===== config.mk =====
export PLATFORM = asap7
export DESIGN_NAME = exec_controller
export DESIGN_NICKNAME = d
export VERILOG_FILES = /design/src/rtl/exec_ctrl_pkg.sv /design/src/rtl/sat_counter.sv /design/src/rtl/exec_controller.sv
export SDC_FILE = /design/constraint.sdc
export NUM_CORES = 1
export LEC_CHECK = 0
export ABC_AREA = 1
export BUFFER_PORTS_ARGS = -buffer_cell BUFx2_ASAP7_75t_R
export CAP_MARGIN = 25
export CELL_PAD_IN_SITES_DETAIL_PLACEMENT = 0
export CELL_PAD_IN_SITES_GLOBAL_PLACEMENT = 2
export CORE_ASPECT_RATIO = 2
export CORE_MARGIN = 1.2
export CORE_UTILIZATION = 38
export CORNER = TC
export DETAILED_ROUTE_END_ITERATION = 6
export PLACE_DENSITY = 0.89
export SLEW_MARGIN = 20
export SYNTH_ARGS = -nofsm -noshare
export SYNTH_HDL_FRONTEND = slang
export SYNTH_SLANG_ARGS = --single-unit

===== constraint.sdc =====
# times in ps, capacitances in fF
create_clock -name i_clk -period 531 [get_ports i_clk]
set_input_delay 53.1 -clock i_clk [delete_from_list [all_inputs] [get_ports i_clk]]
set_output_delay 53.1 -clock i_clk [all_outputs]
set_load 1 [all_outputs]

===== src/rtl/exec_ctrl_pkg.sv =====
// Shared definitions for the execution controller: state encodings,
// command codes and the soft-reset length.
package exec_ctrl_pkg;

    typedef enum logic [2:0] {
        ST_IDLE    = 3'd0,
        ST_RUN     = 3'd1,
        ST_STEP    = 3'd2,
        ST_HALTED  = 3'd3,
        ST_CPU_RST = 3'd4
    } exec_state_t;

    typedef enum logic [2:0] {
        CK_RUN,
        CK_STEP,
        CK_PAUSE,
        CK_CRST,
        CK_UNKNOWN
    } cmd_kind_t;

    localparam logic [7:0] CMD_RUN   = 8'h52;
    localparam logic [7:0] CMD_STEP  = 8'h53;
    localparam logic [7:0] CMD_PAUSE = 8'h50;
    localparam logic [7:0] CMD_CRST  = 8'h58;

    localparam int CPU_RST_LEN = 2;
    localparam int COUNT_W     = 32;

endpackage


===== src/rtl/sat_counter.sv =====
// Up-counter that sticks at all-ones instead of wrapping; clr wins over en.
module sat_counter #(
    parameter int WIDTH = 32
) (
    input  logic             clk,
    input  logic             srst,
    input  logic             en,
    input  logic             clr,
    output logic [WIDTH-1:0] count
);

    logic [WIDTH-1:0] count_reg;
    logic [WIDTH-1:0] count_next;

    always_comb begin
        count_next = count_reg;
        if (clr) begin
            count_next = '0;
        end else if (en && !(&count_reg)) begin
            count_next = count_reg + WIDTH'(1);
        end
    end

    always_ff @(posedge clk) begin
        if (srst) begin
            count_reg <= '0;
        end else begin
            count_reg <= count_next;
        end
    end

    assign count = count_reg;

endmodule


===== src/rtl/exec_controller.sv =====
// Debug execution controller: turns host command bytes into CPU enable,
// single-step and soft-reset control, and counts enabled cycles.
module exec_controller
    import exec_ctrl_pkg::*;
#(
    parameter int CMD_W = 8
) (
    input  logic             i_clk,
    input  logic             i_rst,
    input  logic             i_cmd_valid,
    input  logic [CMD_W-1:0] i_cmd,
    output logic             o_cmd_ready,
    input  logic             i_halt_wb,
    output logic             o_cpu_en,
    output logic             o_cpu_rst,
    output logic [2:0]       o_state,
    output logic [31:0]      o_cycle_count,
    output logic             o_step_ack,
    output logic             o_done,
    output logic             o_cmd_err
);

    exec_state_t state_reg, state_next;
    logic        rst_cnt_reg, rst_cnt_next;
    logic        done_reg, done_next;
    logic        err_reg, err_next;
    cmd_kind_t   cmd_kind;
    logic        accept;

    // Ready is decoded from state alone so i_cmd never reaches o_cmd_ready.
    assign o_cmd_ready = (state_reg == ST_IDLE) || (state_reg == ST_RUN) ||
                         (state_reg == ST_HALTED);
    assign accept      = i_cmd_valid && o_cmd_ready;

    always_comb begin
        cmd_kind = CK_UNKNOWN;
        if (i_cmd == CMD_W'(CMD_RUN)) begin
            cmd_kind = CK_RUN;
        end else if (i_cmd == CMD_W'(CMD_STEP)) begin
            cmd_kind = CK_STEP;
        end else if (i_cmd == CMD_W'(CMD_PAUSE)) begin
            cmd_kind = CK_PAUSE;
        end else if (i_cmd == CMD_W'(CMD_CRST)) begin
            cmd_kind = CK_CRST;
        end
    end

    always_comb begin
        state_next   = state_reg;
        rst_cnt_next = 1'b0;
        err_next     = accept && (cmd_kind == CK_UNKNOWN);
        case (state_reg)
            ST_IDLE: begin
                if (accept) begin
                    case (cmd_kind)
                        CK_RUN:  state_next = ST_RUN;
                        CK_STEP: state_next = ST_STEP;
                        CK_CRST: state_next = ST_CPU_RST;
                        default: state_next = ST_IDLE;
                    endcase
                end
            end
            ST_RUN: begin
                // Soft reset beats a retiring HALT, which beats PAUSE.
                if (accept && cmd_kind == CK_CRST) begin
                    state_next = ST_CPU_RST;
                end else if (i_halt_wb) begin
                    state_next = ST_HALTED;
                end else if (accept && cmd_kind == CK_PAUSE) begin
                    state_next = ST_IDLE;
                end
            end
            ST_STEP: begin
                state_next = i_halt_wb ? ST_HALTED : ST_IDLE;
            end
            ST_HALTED: begin
                if (accept && cmd_kind == CK_CRST) begin
                    state_next = ST_CPU_RST;
                end
            end
            ST_CPU_RST: begin
                if (rst_cnt_reg == 1'(CPU_RST_LEN - 1)) begin
                    state_next = ST_IDLE;
                end else begin
                    rst_cnt_next = rst_cnt_reg + 1'b1;
                end
            end
            default: begin
                state_next = ST_IDLE;
            end
        endcase
        done_next = (state_next == ST_HALTED) && (state_reg != ST_HALTED);
    end

    always_ff @(posedge i_clk) begin
        if (i_rst) begin
            state_reg   <= ST_IDLE;
            rst_cnt_reg <= 1'b0;
            done_reg    <= 1'b0;
            err_reg     <= 1'b0;
        end else begin
            state_reg   <= state_next;
            rst_cnt_reg <= rst_cnt_next;
            done_reg    <= done_next;
            err_reg     <= err_next;
        end
    end

    assign o_cpu_en   = (state_reg == ST_RUN) || (state_reg == ST_STEP);
    assign o_cpu_rst  = (state_reg == ST_CPU_RST);
    assign o_step_ack = (state_reg == ST_STEP);
    assign o_state    = state_reg;
    assign o_done     = done_reg;
    assign o_cmd_err  = err_reg;

    sat_counter #(
        .WIDTH(COUNT_W)
    ) u_cycle_counter (
        .clk  (i_clk),
        .srst (i_rst),
        .en   (o_cpu_en),
        .clr  (o_cpu_rst),
        .count(o_cycle_count)
    );

endmodule


### After elaboration in Yosys (flattened, before gate mapping)

Index checks and enable logic that the tools add are counted.

| word-level totals | value |
|---|---|
| flip-flop bits (word level) | 38 |
| output and inout port bits | 41 |

| cells by class | value |
|---|---|
| $add $sub $neg | 2 |
| equality and inequality tests | 14 |
| multiplexer cells | 13 |
| bitwise logic cells | 1 |
| reductions and logical operators | 15 |

Operators by type and width:

| operator | number |
|---|---|
| $add A32 B1 Y32 const B | 1 |
| $eq A8 B7 Y1 const B | 4 |
| $reduce_and A32 Y1 | 1 |
| $mux W3 | 10 |
| $eq A3 B2 Y1 const B | 5 |
| $pmux W3 S5 | 1 |
| $pmux W3 S3 | 1 |
| $eq A3 B1 Y1 const B | 2 |
| $eq A3 B3 Y1 const B | 2 |
| $logic_and A1 B1 Y1 | 6 |
| $logic_not A3 Y1 | 2 |
| $logic_or A1 B1 Y1 | 3 |
| $ne A3 B2 Y1 const B | 1 |
| $reduce_or A3 Y1 | 1 |
| $mux W2 | 1 |
| $reduce_or A2 Y1 | 1 |
| $add A1 B1 Y1 const B | 1 |
| $logic_not A1 Y1 | 1 |
| $not A1 Y1 | 1 |

### Longest topological paths before layout

Gate-level depths: netlist of the first run.

| depth | value |
|---|---|
| word-level depth | 13 |
| depth in mapped cells | 10 |
| depth with buffers taken out | 9 |

### Hierarchy

Synthesis of the first run repeated with hierarchy kept, for this count alone.

| unflattened totals | value |
|---|---|
| cells, all modules | 409 |
| area total of the unflattened synthesis | 46.569 sq um |

Modules (own cells, without submodules):

| module | times used | cells an instance | area an instance (sq um) | seq. area each (sq um) |
|---|---|---|---|---|
| sat_counter | 1 | 344 | 39.395 | 9.331 |
| exec_controller | 1 | 65 | 7.173 | 1.750 |

### Worst setup path after synthesis of the first run

OpenSTA, ideal clock, no wires.

| path | value |
|---|---|
| path kind | register to register |
| start point | register u_cycle_counter.count_reg[0], in the netlist u_cycle_counter.count[0] |
| end point | register u_cycle_counter.count_reg[9], in the netlist u_cycle_counter.count[9] |
| library setup time | 21.2 ps |
| data arrival time | 285.1 ps |
| slack | 224.7 ps |
| cell stages (with the launch flop) | 10 |
| clock period less this slack | 306.3 ps |
| path through | DFFHQNx1 NOR2x2 NAND2x2 NOR2x2 NAND2x2 OAI21x1 BUFx12f BUFx12f AO21x1 AOI21x1 |

| on the way | value |
|---|---|
| longest elaborated chain between the ends | 3 |
| elaborated cells on any way between the ends | 4 |

RTL lines:

| element | line | text |
|---|---|---|
| start, declared | sat_counter.sv:12 | `logic [WIDTH-1:0] count_reg;` |
| start signal, assigned | sat_counter.sv:28 | `count_reg <= count_next;` |
| parallel branches: the longest is 3 deep, another holds $add A32 B1 Y32 | - |  |

Parallel ways; which one is timed is not known.
A chain may end at the register's enable or synchronous reset.

### Final worst setup path of the first run

| path | value |
|---|---|
| start point | register u_cycle_counter.count_reg[1], in the netlist u_cycle_counter.count[1] |
| end point | register u_cycle_counter.count_reg[12], in the netlist u_cycle_counter.count[12] |

The elaborated chain is that of the path after synthesis.

==> summary.md, run 1 <==
| Metric | Value |
|---|---|
| Starting Density | `between 30 and 40%` |
| Full die area | `roughly 150 um2` |
| DRT antenna net count | `0` |
| CP Max Fanout | `17` |
| Top cell type by total area after synthesis | `DFFHQNx1` |
| Switching Share | `between 30% and 40%` |
| N_diodes | `0` |
| Vias | `approximately 2600` |
| Clk Latency, worst-skew pair | `approximately 58 ps` |
| Data required, critical path | `roughly 580 ps` |
| All-Layer GR Usage | `6.39%` |
| Vias in the first global route | `about 2600` |
| FF+latch count, synth | `38` |
| Simple-gate share of the synthesized area | `approximately two fifths` |
| Mean Syn Cell Area | `approximately 0.12 um2` |
| Min Tclk post-route | `approximately 380 ps` |
| Core Box Area | `93.3 um2` |
| Combinational share of power | `a little over a fifth` |
| Layout area overhead | `17.6%` |
| # IOs | `53` |
| Synth unique cells | `27` |
| Vert. Die Dim | `16.3 um` |
| Skew final | `roughly 3.5 ps` |
| Max layer used | `M5` |
| Final RePlAce weighted congestion | `between 0.5 and 0.6` |
| Layout cell share with drive strength beyond 1 | `between 20% and 30%` |
| Fmax | `about 2600 MHz` |
| Postcts setup bufs | `0` |
| Nets | `~380` |
| Status | `completed` |
| Post-cts repair resize count | `0` |
| Std cell rows | `50` |
| Tcrit/Tclk final | `between 70% and 80%` |
| CTS H-tree depth | `2` |
| Slowest cell on the critical path | `DFFHQNx1` |
| Compound-cell area share of the yosys netlist | `19.3%` |
| Pwr/cell area | `roughly 4200 nW/um2` |
| First-pass GRT wire length | `between 1000 and 1500 um` |
| Number of clock sinks | `38` |
| Xor/xnor share of the synthesized area | `0.871%` |
| Critical Path AT | `between 400 and 500 ps` |
| Fin. max-slew vios | `0` |
| RSZ-0062 raised after global routing | `no` |
| Sequential cell area fraction in the yosys report | `30.1%` |
| Synth Warn # | `1` |
| Post-synth top flop | `DFFHQNx1` |
| Final wirelength | `764 um` |
| Syn_nets | `329` |
| Post-detail-place hpwl | `roughly 640 um` |
| Largest family of logic cells by synthesized area | `simple AND/OR/NAND/NOR gates` |
| Synth top area share | `between 30% and 40%` |
| Total CTS buffers | `5` |
| Synthesized-area fraction occupied by adder cells | `0%` |
| Sw power | `around 62 uW` |
| Max FFs per register | `32` |
| Remaining global-route overflow | `0` |
| Worst slew pin tran | `roughly 170 ps` |
| CP Capture Type | `register` |
| Mapped Area | `36.8 um2` |
| DR iter-0 viols | `26` |
| Ranking of synthesized cells by area | `DFFHQNx1 (30%), NOR2x1 (12%), NAND2x1 (10%)` |
| DR WL/cell | `1.63 um` |
| Vias per cell | `between 5 and 6` |
| VDD IR max | `~1.2 mV` |
| Hold Fails Final Rpt | `0` |
| Cell-internal power | `about 120 uW` |
| Max_cap viols | `0` |
| Critical path launch point type | `register` |
| I/O Buffers | `52` |
| Leakage | `between 30 and 40 nW` |
| Mapped Cells | `317` |
| Routed wl M3 | `around 430 um` |
| Setup_tns | `0 ps` |
| Seq pwr share | `about half` |
| Final setup violation count | `0` |
| HP Class | `in -> reg` |
| Largest net degree at the start of global routing | `19` |
| Max-slew headroom | `between 40% and 50%` |
| Cell Chain, Critical Path | `NOR2x2 > NAND2x2 > NOR2x2 > NAND2x2 > OAI21x1 > INVx4 > NAND2x1 > OAI21x1 > AOI21x1` |
| Routed M2 length | `approximately 260 um` |
| CP peak stage delay | `70 ps` |
| Clock Tree Buf Depth | `2` |
| CTS root buf | `BUFx4` |
| Clock Pin Slew Worst Setup and Hold Paths | `26 ps` |
| Drt pass-1 iters | `3` |
| Ys async rst share | `0%` |
| Final Util | `between 40 and 50%` |
| Die width | `slightly above 9 um` |
| Crit path kind | `reg -> reg` |
| Cts hold-fix bufs | `0` |
| Number of remaining DRC errors | `0` |
| CTS tree | `built` |
| Fillers | `roughly 560` |
| M4 wire length | `between 40 and 50 um` |
| Clock power share | `between 20% and 30%` |
| Commonest cells in the synthesized netlist | `INVx1 (50), NOR2x1 (50), NAND2x1 (43), DFFHQNx1 (38), AOI21x1 (28)` |
-- placed cells by master (no fill, tap or decap) --
cell type and instances:
AOI21x1 28, AND2x2 14, OR4x1 1, NAND3x1 5, INVx1 50, NOR3x1 7, INVx4 1, BUFx4 5
AND3x1 16, XOR2x2 2, INVx2 4, AOI211x1 3, AO21x1 7, INVx3 2, NOR2x1 50, NAND2x2 2
OR4x2 1, INVx5 1, OAI21x1 18, NAND2x1 43, BUFx3 1, DFFHQNx1 38, OR3x1 2, AND4x1 6
OA21x2 6, BUFx2 52, NOR2x2 5
-- power by group through the flow --
stage,registers (mW),clock network [mW],logic [mW]
6_report,0.0908,0.0519,0.0394
5_1_grt,0.0908,0.0553,0.0413
4_1_cts,0.0908,0.0530,0.0398
3_5_place_dp,0.0944,0,0.0396
3_3_place_gp,0.0945,0,0.0397
2_1_floorplan,0.0942,0,0.0381
-- worst max-delay path, delay by kind of cell, from the launching register on --
family,cells,cell delay [ps]
AND/OR/NAND/NOR,5,141
AO/OA/AOI/OAI,3,98
flip-flops,1,70
buffers and inverters,1,50
-- metrics by stage --
step	std cells	total power [mW]	hold WS, ps	setup slack (ps)	instance area, um2
floorplan	317	0.132	51.9	225	36.8
CTS	470	0.184	13.2	155	43.3
finish	470	0.182	15.1	153	43.3
global placement	462	0.134	53.3	162	42.5
detailed placement	462	0.134	54.3	154	42.5
global route	470	0.187	11.6	136	43.3
-- kinds of logic (layout without fill, tap and decap cells) --
logic type | after synthesis | count (layout)
compound gates | 62 | 62
buf+inv | 63 | 116
flops | 38 | 38
xor+xnor | 2 | 2
simple gates | 152 | 152
-- cell type report --
type	count	area, um2	area share (%)
Multi-Input combinational cell	216	22.1	51.2
Timing Repair Buffer	53	3.88	8.96
Sequential cell	38	11.1	25.6
Clock inverter	3	0.248	0.573
Tap cell	100	2.92	6.74
Inverter	55	2.51	5.79
Clock buffer	5	0.510	1.18
-- per-layer routing --
layer | up-vias | global-route usage [%]
M1 | 1102 | -
M7 | - | 0
M3 | 79 | 15.5
M5 | 0 | 2.22
M2 | 1369 | 10.4
M4 | 25 | 2.53
M6 | 0 | 0
-- worst paths after layout --
kind / from / to / slack [ps] / cells after the start
max: u_cycle_counter.count[1]$_SDFFE_PP0P_ / u_cycle_counter.count[12]$_SDFFE_PP0P_ / 153 / 9
max reg2reg: u_cycle_counter.count[1]$_SDFFE_PP0P_ / u_cycle_counter.count[12]$_SDFFE_PP0P_ / 153 / 9
min reg2reg: rst_cnt_reg$_SDFF_PP0_ / rst_cnt_reg$_SDFF_PP0_ / 54 / 1
min: i_rst / o_done$_SDFF_PP0_ / 15 / 2
Note: power is estimated with default switching activity, not from simulation.
==> run 2, diff against run 1 <==
--- a/config.mk
+++ b/config.mk
@@ -12,10 +12,10 @@
 export CELL_PAD_IN_SITES_GLOBAL_PLACEMENT = 2
 export CORE_ASPECT_RATIO = 2
 export CORE_MARGIN = 1.2
-export CORE_UTILIZATION = 38
+export CORE_UTILIZATION = 35
 export CORNER = TC
 export DETAILED_ROUTE_END_ITERATION = 6
-export PLACE_DENSITY = 0.89
+export PLACE_DENSITY = 0.83
 export SLEW_MARGIN = 20
 export SYNTH_ARGS = -nofsm -noshare
 export SYNTH_HDL_FRONTEND = slang
==> constraint.sdc (replaced) <==
# times in ps, capacitances in fF
create_clock -name i_clk -period 390 [get_ports i_clk]
set_input_delay 39 -clock i_clk [delete_from_list [all_inputs] [get_ports i_clk]]
set_output_delay 39 -clock i_clk [all_outputs]
set_load 1 [all_outputs]
==> summary.md, run 2 (synthesis results as in run 1) <==
| Metric | Value |
|---|---|
| Status | `completed` |
| Stages on the worst setup path | `9` |
| CTS H-tree depth | `2` |
| Seq pwr share | `about 44%` |
| Tot Pwr | `about 280 uW` |
| Crit path buffers/inverters | `1` |
| Clk Latency, worst-skew pair | `57 ps` |
| Remaining global-route overflow | `0` |
| Final wirelength | `785 um` |
| CP Max Fanout | `17` |
| Largest net degree at the start of global routing | `19` |
| Fin. max-slew vios | `0` |
| Total CTS buffers | `5` |
| Cell Chain, Critical Path | `NOR2x1 > NAND2x1 > NOR2x2 > NAND2x2 > OAI21x1 > INVx4 > NAND2x1 > OAI21x1 > AND2x2` |
| Skew final | `3.62 ps` |
| CP peak stage delay | `approximately 70 ps` |
| N_diodes | `0` |
| Tcrit/Tclk final | `just under 90%` |
| Number of remaining DRC errors | `0` |
| Critical path's top delay family | `simple AND/OR/NAND/NOR gates` |
| Max-slew headroom | `around 66%` |
| Critical Path AT | `approximately 380 ps` |
| Combinational share of power | `around a fifth` |
| Pwr/cell area | `around 6400 nW/um2` |
| Postcts setup bufs | `0` |
| CTS tree | `built` |
| CTS root buf | `BUFx4` |
| Full die area | `roughly 160 um2` |
| Sw power | `slightly above 80 uW` |
| First-pass GRT wire length | `roughly 1200 um` |
| Worst slew pin tran | `108 ps` |
| VDD IR max | `between 1.5 and 2 mV` |
| Final RePlAce weighted congestion | `around 0.54` |
| Std cell rows | `53` |
| Most common cell after layout, fill and taps aside | `BUFx2` |
| Max FFs per register | `32` |
| Final hold slack | `9.47 ps` |
| R2R cell count | `9` |
| Max_cap viols | `0` |
| Cell Count, Final, Fillers Out | `between 400 and 500` |
| Cts hold-fix bufs | `1` |
| Clock Pin Slew Worst Setup and Hold Paths | `about 24 ps` |
| Final setup violation count | `0` |
| Layout area overhead | `20.1%` |
| Crit path kind | `reg -> reg` |
| Cell-internal power | `approximately 200 uW` |
| Vert. Die Dim | `16.9 um` |
| RSZ-0062 raised after global routing | `no` |
| Core Box Area | `about 100 um2` |
| Min Tclk post-route | `around 340 ps` |
| # IOs | `53` |
| Vias per cell | `around 5.4` |
| Post-cts repair resize count | `0` |
| Post-detail-place hpwl | `658 um` |
| Starting Density | `around 36%` |
| Nets | `between 300 and 400` |
| Inst Count DP | `470` |
| Vias in the first global route | `approximately 2600` |
| HP Class | `in -> reg` |
| Drt pass-1 iters | `3` |
| Clock power share | `37.0%` |
| Layout cell share with drive strength beyond 1 | `26.5%` |
| Slack of the critical path | `a little over 50 ps` |
| I/O Buffers | `52` |
| Die width | `roughly 9.7 um` |
| Switching Share | `between 20% and 30%` |
| All-Layer GR Usage | `between 6 and 7%` |
| Number of clock sinks | `38` |
| Hold Fails Final Rpt | `0` |
| Clock Tree Buf Depth | `2` |
| CP Capture Type | `register` |
| DR WL/cell | `between 1.5 and 2 um` |
| Fmax | `2960 MHz` |
| Most frequent cells in the layout | `BUFx2 (53), INVx1 (50), NOR2x1 (50)` |
| Data required, critical path | `436 ps` |
| DRT antenna net count | `0` |
| Setup_tns | `0 ps` |
| Leakage | `between 30 and 40 nW` |
| Vias | `2578` |
| Worst slack at placement | `approximately 55 ps` |
| Slowest cell on the critical path | `DFFHQNx1` |
| DR iter-0 viols | `27` |
| WHS Path Cells | `3` |
| Critical path launch point type | `register` |
## run 2: power groups by stage
stage	Combinational [mW]	Sequential, mW	Clock, mW
after floorplan	0.0518	0.128	0
after global placement	0.0558	0.129	0
after detailed placement	0.0558	0.129	0
after CTS	0.0561	0.124	0.107
after global routing	0.0585	0.124	0.111
final	0.0553	0.124	0.105
## run 2: area by class of cell
type / count / area (um2)
Fill cell: 595 / 58.6
Multi-Input combinational cell: 216 / 22.1
Inverter: 55 / 2.51
Clock buffer: 8 / 1.27
Sequential cell: 38 / 11.1
Timing Repair Buffer: 56 / 4.13
Tap cell: 106 / 3.09
## run 2: through the flow
stage,cell area [um2],util [%]
after floorplan,36.8,-
after global placement,42.9,41.7
after detailed placement,42.9,41.7
after CTS,44.2,43.0
after global routing,44.2,43.0
final,44.2,43.0
## run 2: final timing paths
check                                              from                                      to  slack (ps)
hold / removal                                i_halt_wb                   o_state[0]$_SDFF_PP0_           9
hold reg to reg                  rst_cnt_reg$_SDFF_PP0_                  rst_cnt_reg$_SDFF_PP0_          54
setup reg to reg  u_cycle_counter.count[4]$_SDFFE_PP0P_  u_cycle_counter.count[13]$_SDFFE_PP0P_          52
setup / recovery  u_cycle_counter.count[4]$_SDFFE_PP0P_  u_cycle_counter.count[13]$_SDFFE_PP0P_          52
## run 2: metal layers
layer	routed length [um]	share of wire (%)	track usage, %
M7	0	0	0
M2	252	32	10.2
M5	26	3.3	2.24
M4	48	6.1	2.16
M3	457	58	15.1
M6	0	0	0
## run 2: tightest hold or removal path, stage by stage
cell,delay [ps]
BUFx2,19
OAI21x1,14
AOI21x1,9
==> run 3, diff against run 2 <==
--- a/config.mk
+++ b/config.mk
@@ -12,10 +12,11 @@
 export CELL_PAD_IN_SITES_GLOBAL_PLACEMENT = 2
 export CORE_ASPECT_RATIO = 2
 export CORE_MARGIN = 1.2
-export CORE_UTILIZATION = 35
+export CORE_UTILIZATION = 36
 export CORNER = TC
+export CTS_BUF_LIST = BUFx4_ASAP7_75t_R
 export DETAILED_ROUTE_END_ITERATION = 6
-export PLACE_DENSITY = 0.83
+export PLACE_DENSITY = 0.85
 export SLEW_MARGIN = 20
 export SYNTH_ARGS = -nofsm -noshare
 export SYNTH_HDL_FRONTEND = slang
==> summary.md, run 3 (synthesis results as in run 1) <==
| Metric | Value |
|---|---|
| Number of clock sinks | `38` |
| Data required, critical path | `roughly 440 ps` |
| Full die area | `~160 um2` |
| Std cell rows | `52` |
| DR WL/cell | `approximately 1.6 um` |
| Drt pass-1 iters | `2` |
| Status | `completed` |
| CP Capture Type | `register` |
| Worst slew pin tran | `between 100 and 150 ps` |
| DR iter-0 viols | `32` |
| Post-cts repair resize count | `0` |
| Skew final | `about 3.5 ps` |
| Vias in the first global route | `roughly 2700` |
| CTS H-tree depth | `2` |
| # IOs | `53` |
| Final RePlAce weighted congestion | `0.518` |
| Fillers | `approximately 610` |
| Final setup violation count | `0` |
| Critical path launch point type | `register` |
| Core Box Area | `around 99 um2` |
| Tcrit/Tclk final | `85.4%` |
| Number of remaining DRC errors | `0` |
| Vias per cell | `between 5 and 6` |
| N_diodes | `0` |
| Clock Tree Buf Depth | `2` |
| Clk Latency, worst-skew pair | `approximately 57 ps` |
| Total CTS buffers | `5` |
| Remaining global-route overflow | `0` |
| Max_cap viols | `0` |
| Fin. max-slew vios | `0` |
| Largest net degree at the start of global routing | `19` |
| I/O Buffers | `52` |
| Clock Pin Slew Worst Setup and Hold Paths | `roughly 25 ps` |
| Postcts setup bufs | `0` |
| Starting Density | `37.1%` |
| CP Max Fanout | `8` |
| Post-detail-place hpwl | `between 600 and 700 um` |
| Max FFs per register | `32` |
| First-pass GRT wire length | `between 1000 and 1500 um` |
| Final wirelength | `just under 800 um` |
| Vert. Die Dim | `16.7 um` |
| Layout area overhead | `18.6%` |
| Pwr/cell area | `between 5000 and 6000 nW/um2` |
| Die width | `between 9 and 10 um` |
| Most frequent cells in the layout | `BUFx2 (53), INVx1 (50), NOR2x1 (50)` |
| CTS root buf | `BUFx4` |
| HP Class | `in -> reg` |
| RSZ-0062 raised after global routing | `no` |
| Nets | `around 380` |
| Setup_tns | `0 ps` |
| DRT antenna net count | `0` |
| Min Tclk post-route | `333 ps` |
| Final Util | `44.0%` |
| CTS tree | `built` |
| Fmax | `approximately 3000 MHz` |
| Hold Fails Final Rpt | `0` |
| Layout cell share with drive strength beyond 1 | `about a quarter` |
| Vias | `approximately 2600` |
| VDD IR max | `around 1.8 mV` |
| FF-to-FF setup slack | `between 50 and 60 ps` |
| Critical Path AT | `388 ps` |
| Final instance area | `about 44 um2` |
| Crit path kind | `reg -> reg` |
| Placed inst area | `42.8 um2` |
| All-Layer GR Usage | `between 6 and 7%` |
| Max-slew headroom | `66.0%` |
| Leakage | `35.6 nW` |
| Most common cell after layout, fill and taps aside | `BUFx2` |
==> run 3: cell count changes in the layout (fill, tap and decap cells not counted) <==
cell,delta
BUFx10,-1
INVx3,+1
BUFx4f,-1
INVx4,+1
BUFx4,+1
BUFx24,-1
==> run 3: cell type report <==
cell class	instances	area (um2)	area share, %
Multi-Input combinational cell	216	22.1	50.7
Clock inverter	2	0.160	0.367
Sequential cell	38	11.1	25.4
Inverter	55	2.51	5.74
Timing Repair Buffer	56	4.13	9.45
Clock buffer	6	0.612	1.40
Tap cell	104	3.03	6.94
==> run 3: what timing repair did <==
action / 4_1_cts / 5_1_grt
hold endpoints to repair: 2 / 0
hold buffers: 1 / 0
endpoints found under the setup margin: 0 / 0
==> run 3: path summary, 6_finish.rpt <==
kind,start,to,cells after the start
hold / removal,i_halt_wb,o_state[0]$_SDFF_PP0_,3
setup / recovery,u_cycle_counter.count[1]$_SDFFE_PP0P_,u_cycle_counter.count[6]$_SDFFE_PP0P_,10
hold reg to reg,rst_cnt_reg$_SDFF_PP0_,rst_cnt_reg$_SDFF_PP0_,1
setup reg to reg,u_cycle_counter.count[1]$_SDFFE_PP0P_,u_cycle_counter.count[6]$_SDFFE_PP0P_,10
==> run 3: per-stage QoR <==
stage	instances	setup WS [ps]	power [mW]	hold slack, ps
floorplan	317	83.7	0.180	48.2
global placement	468	64.0	0.184	53.3
detailed placement	468	58.9	0.184	53.6
CTS	477	56.8	0.253	7.44
global route	477	39.6	0.259	5.73
finish	477	56.8	0.251	8.69
==> run 3: per-layer routing <==
| metal | part of all wire, % | global-route usage [%] | wire length (um) | vias to the layer above |
|---|---|---|---|---|
| M4 | 6.2 | 2.06 | 48 | 29 |
| M6 | 0 | 0 | 0 | 0 |
| M7 | 0 | 0 | 0 | - |
| M5 | 3.6 | 2.27 | 28 | 0 |
| M2 | 32 | 10.6 | 248 | 1408 |
| M3 | 58 | 15.0 | 445 | 101 |
| M1 | - | - | - | 1108 |
==> run 3: worst max-delay path, stage by stage (launching register included) <==
cell and delay [ps]:
DFFHQNx1 70, NOR2x2 24, NAND2x2 31, NOR2x2 31
NAND2x2 30, OAI21x1 23, BUFx3 34, NOR2x1 33
NAND2x1 21, NAND2x1 17, NOR2x1 12
==> run 3: power breakdown <==
part | internal (mW) | leakage, nW | switching, mW | total, mW
clock network | 0.0300 | 0.895 | 0.0414 | 0.0714
logic | 0.0175 | 26.4 | 0.0379 | 0.0554
registers | 0.120 | 8.34 | 0.00408 | 0.124
total | 0.167 | 35.6 | 0.0833 | 0.251
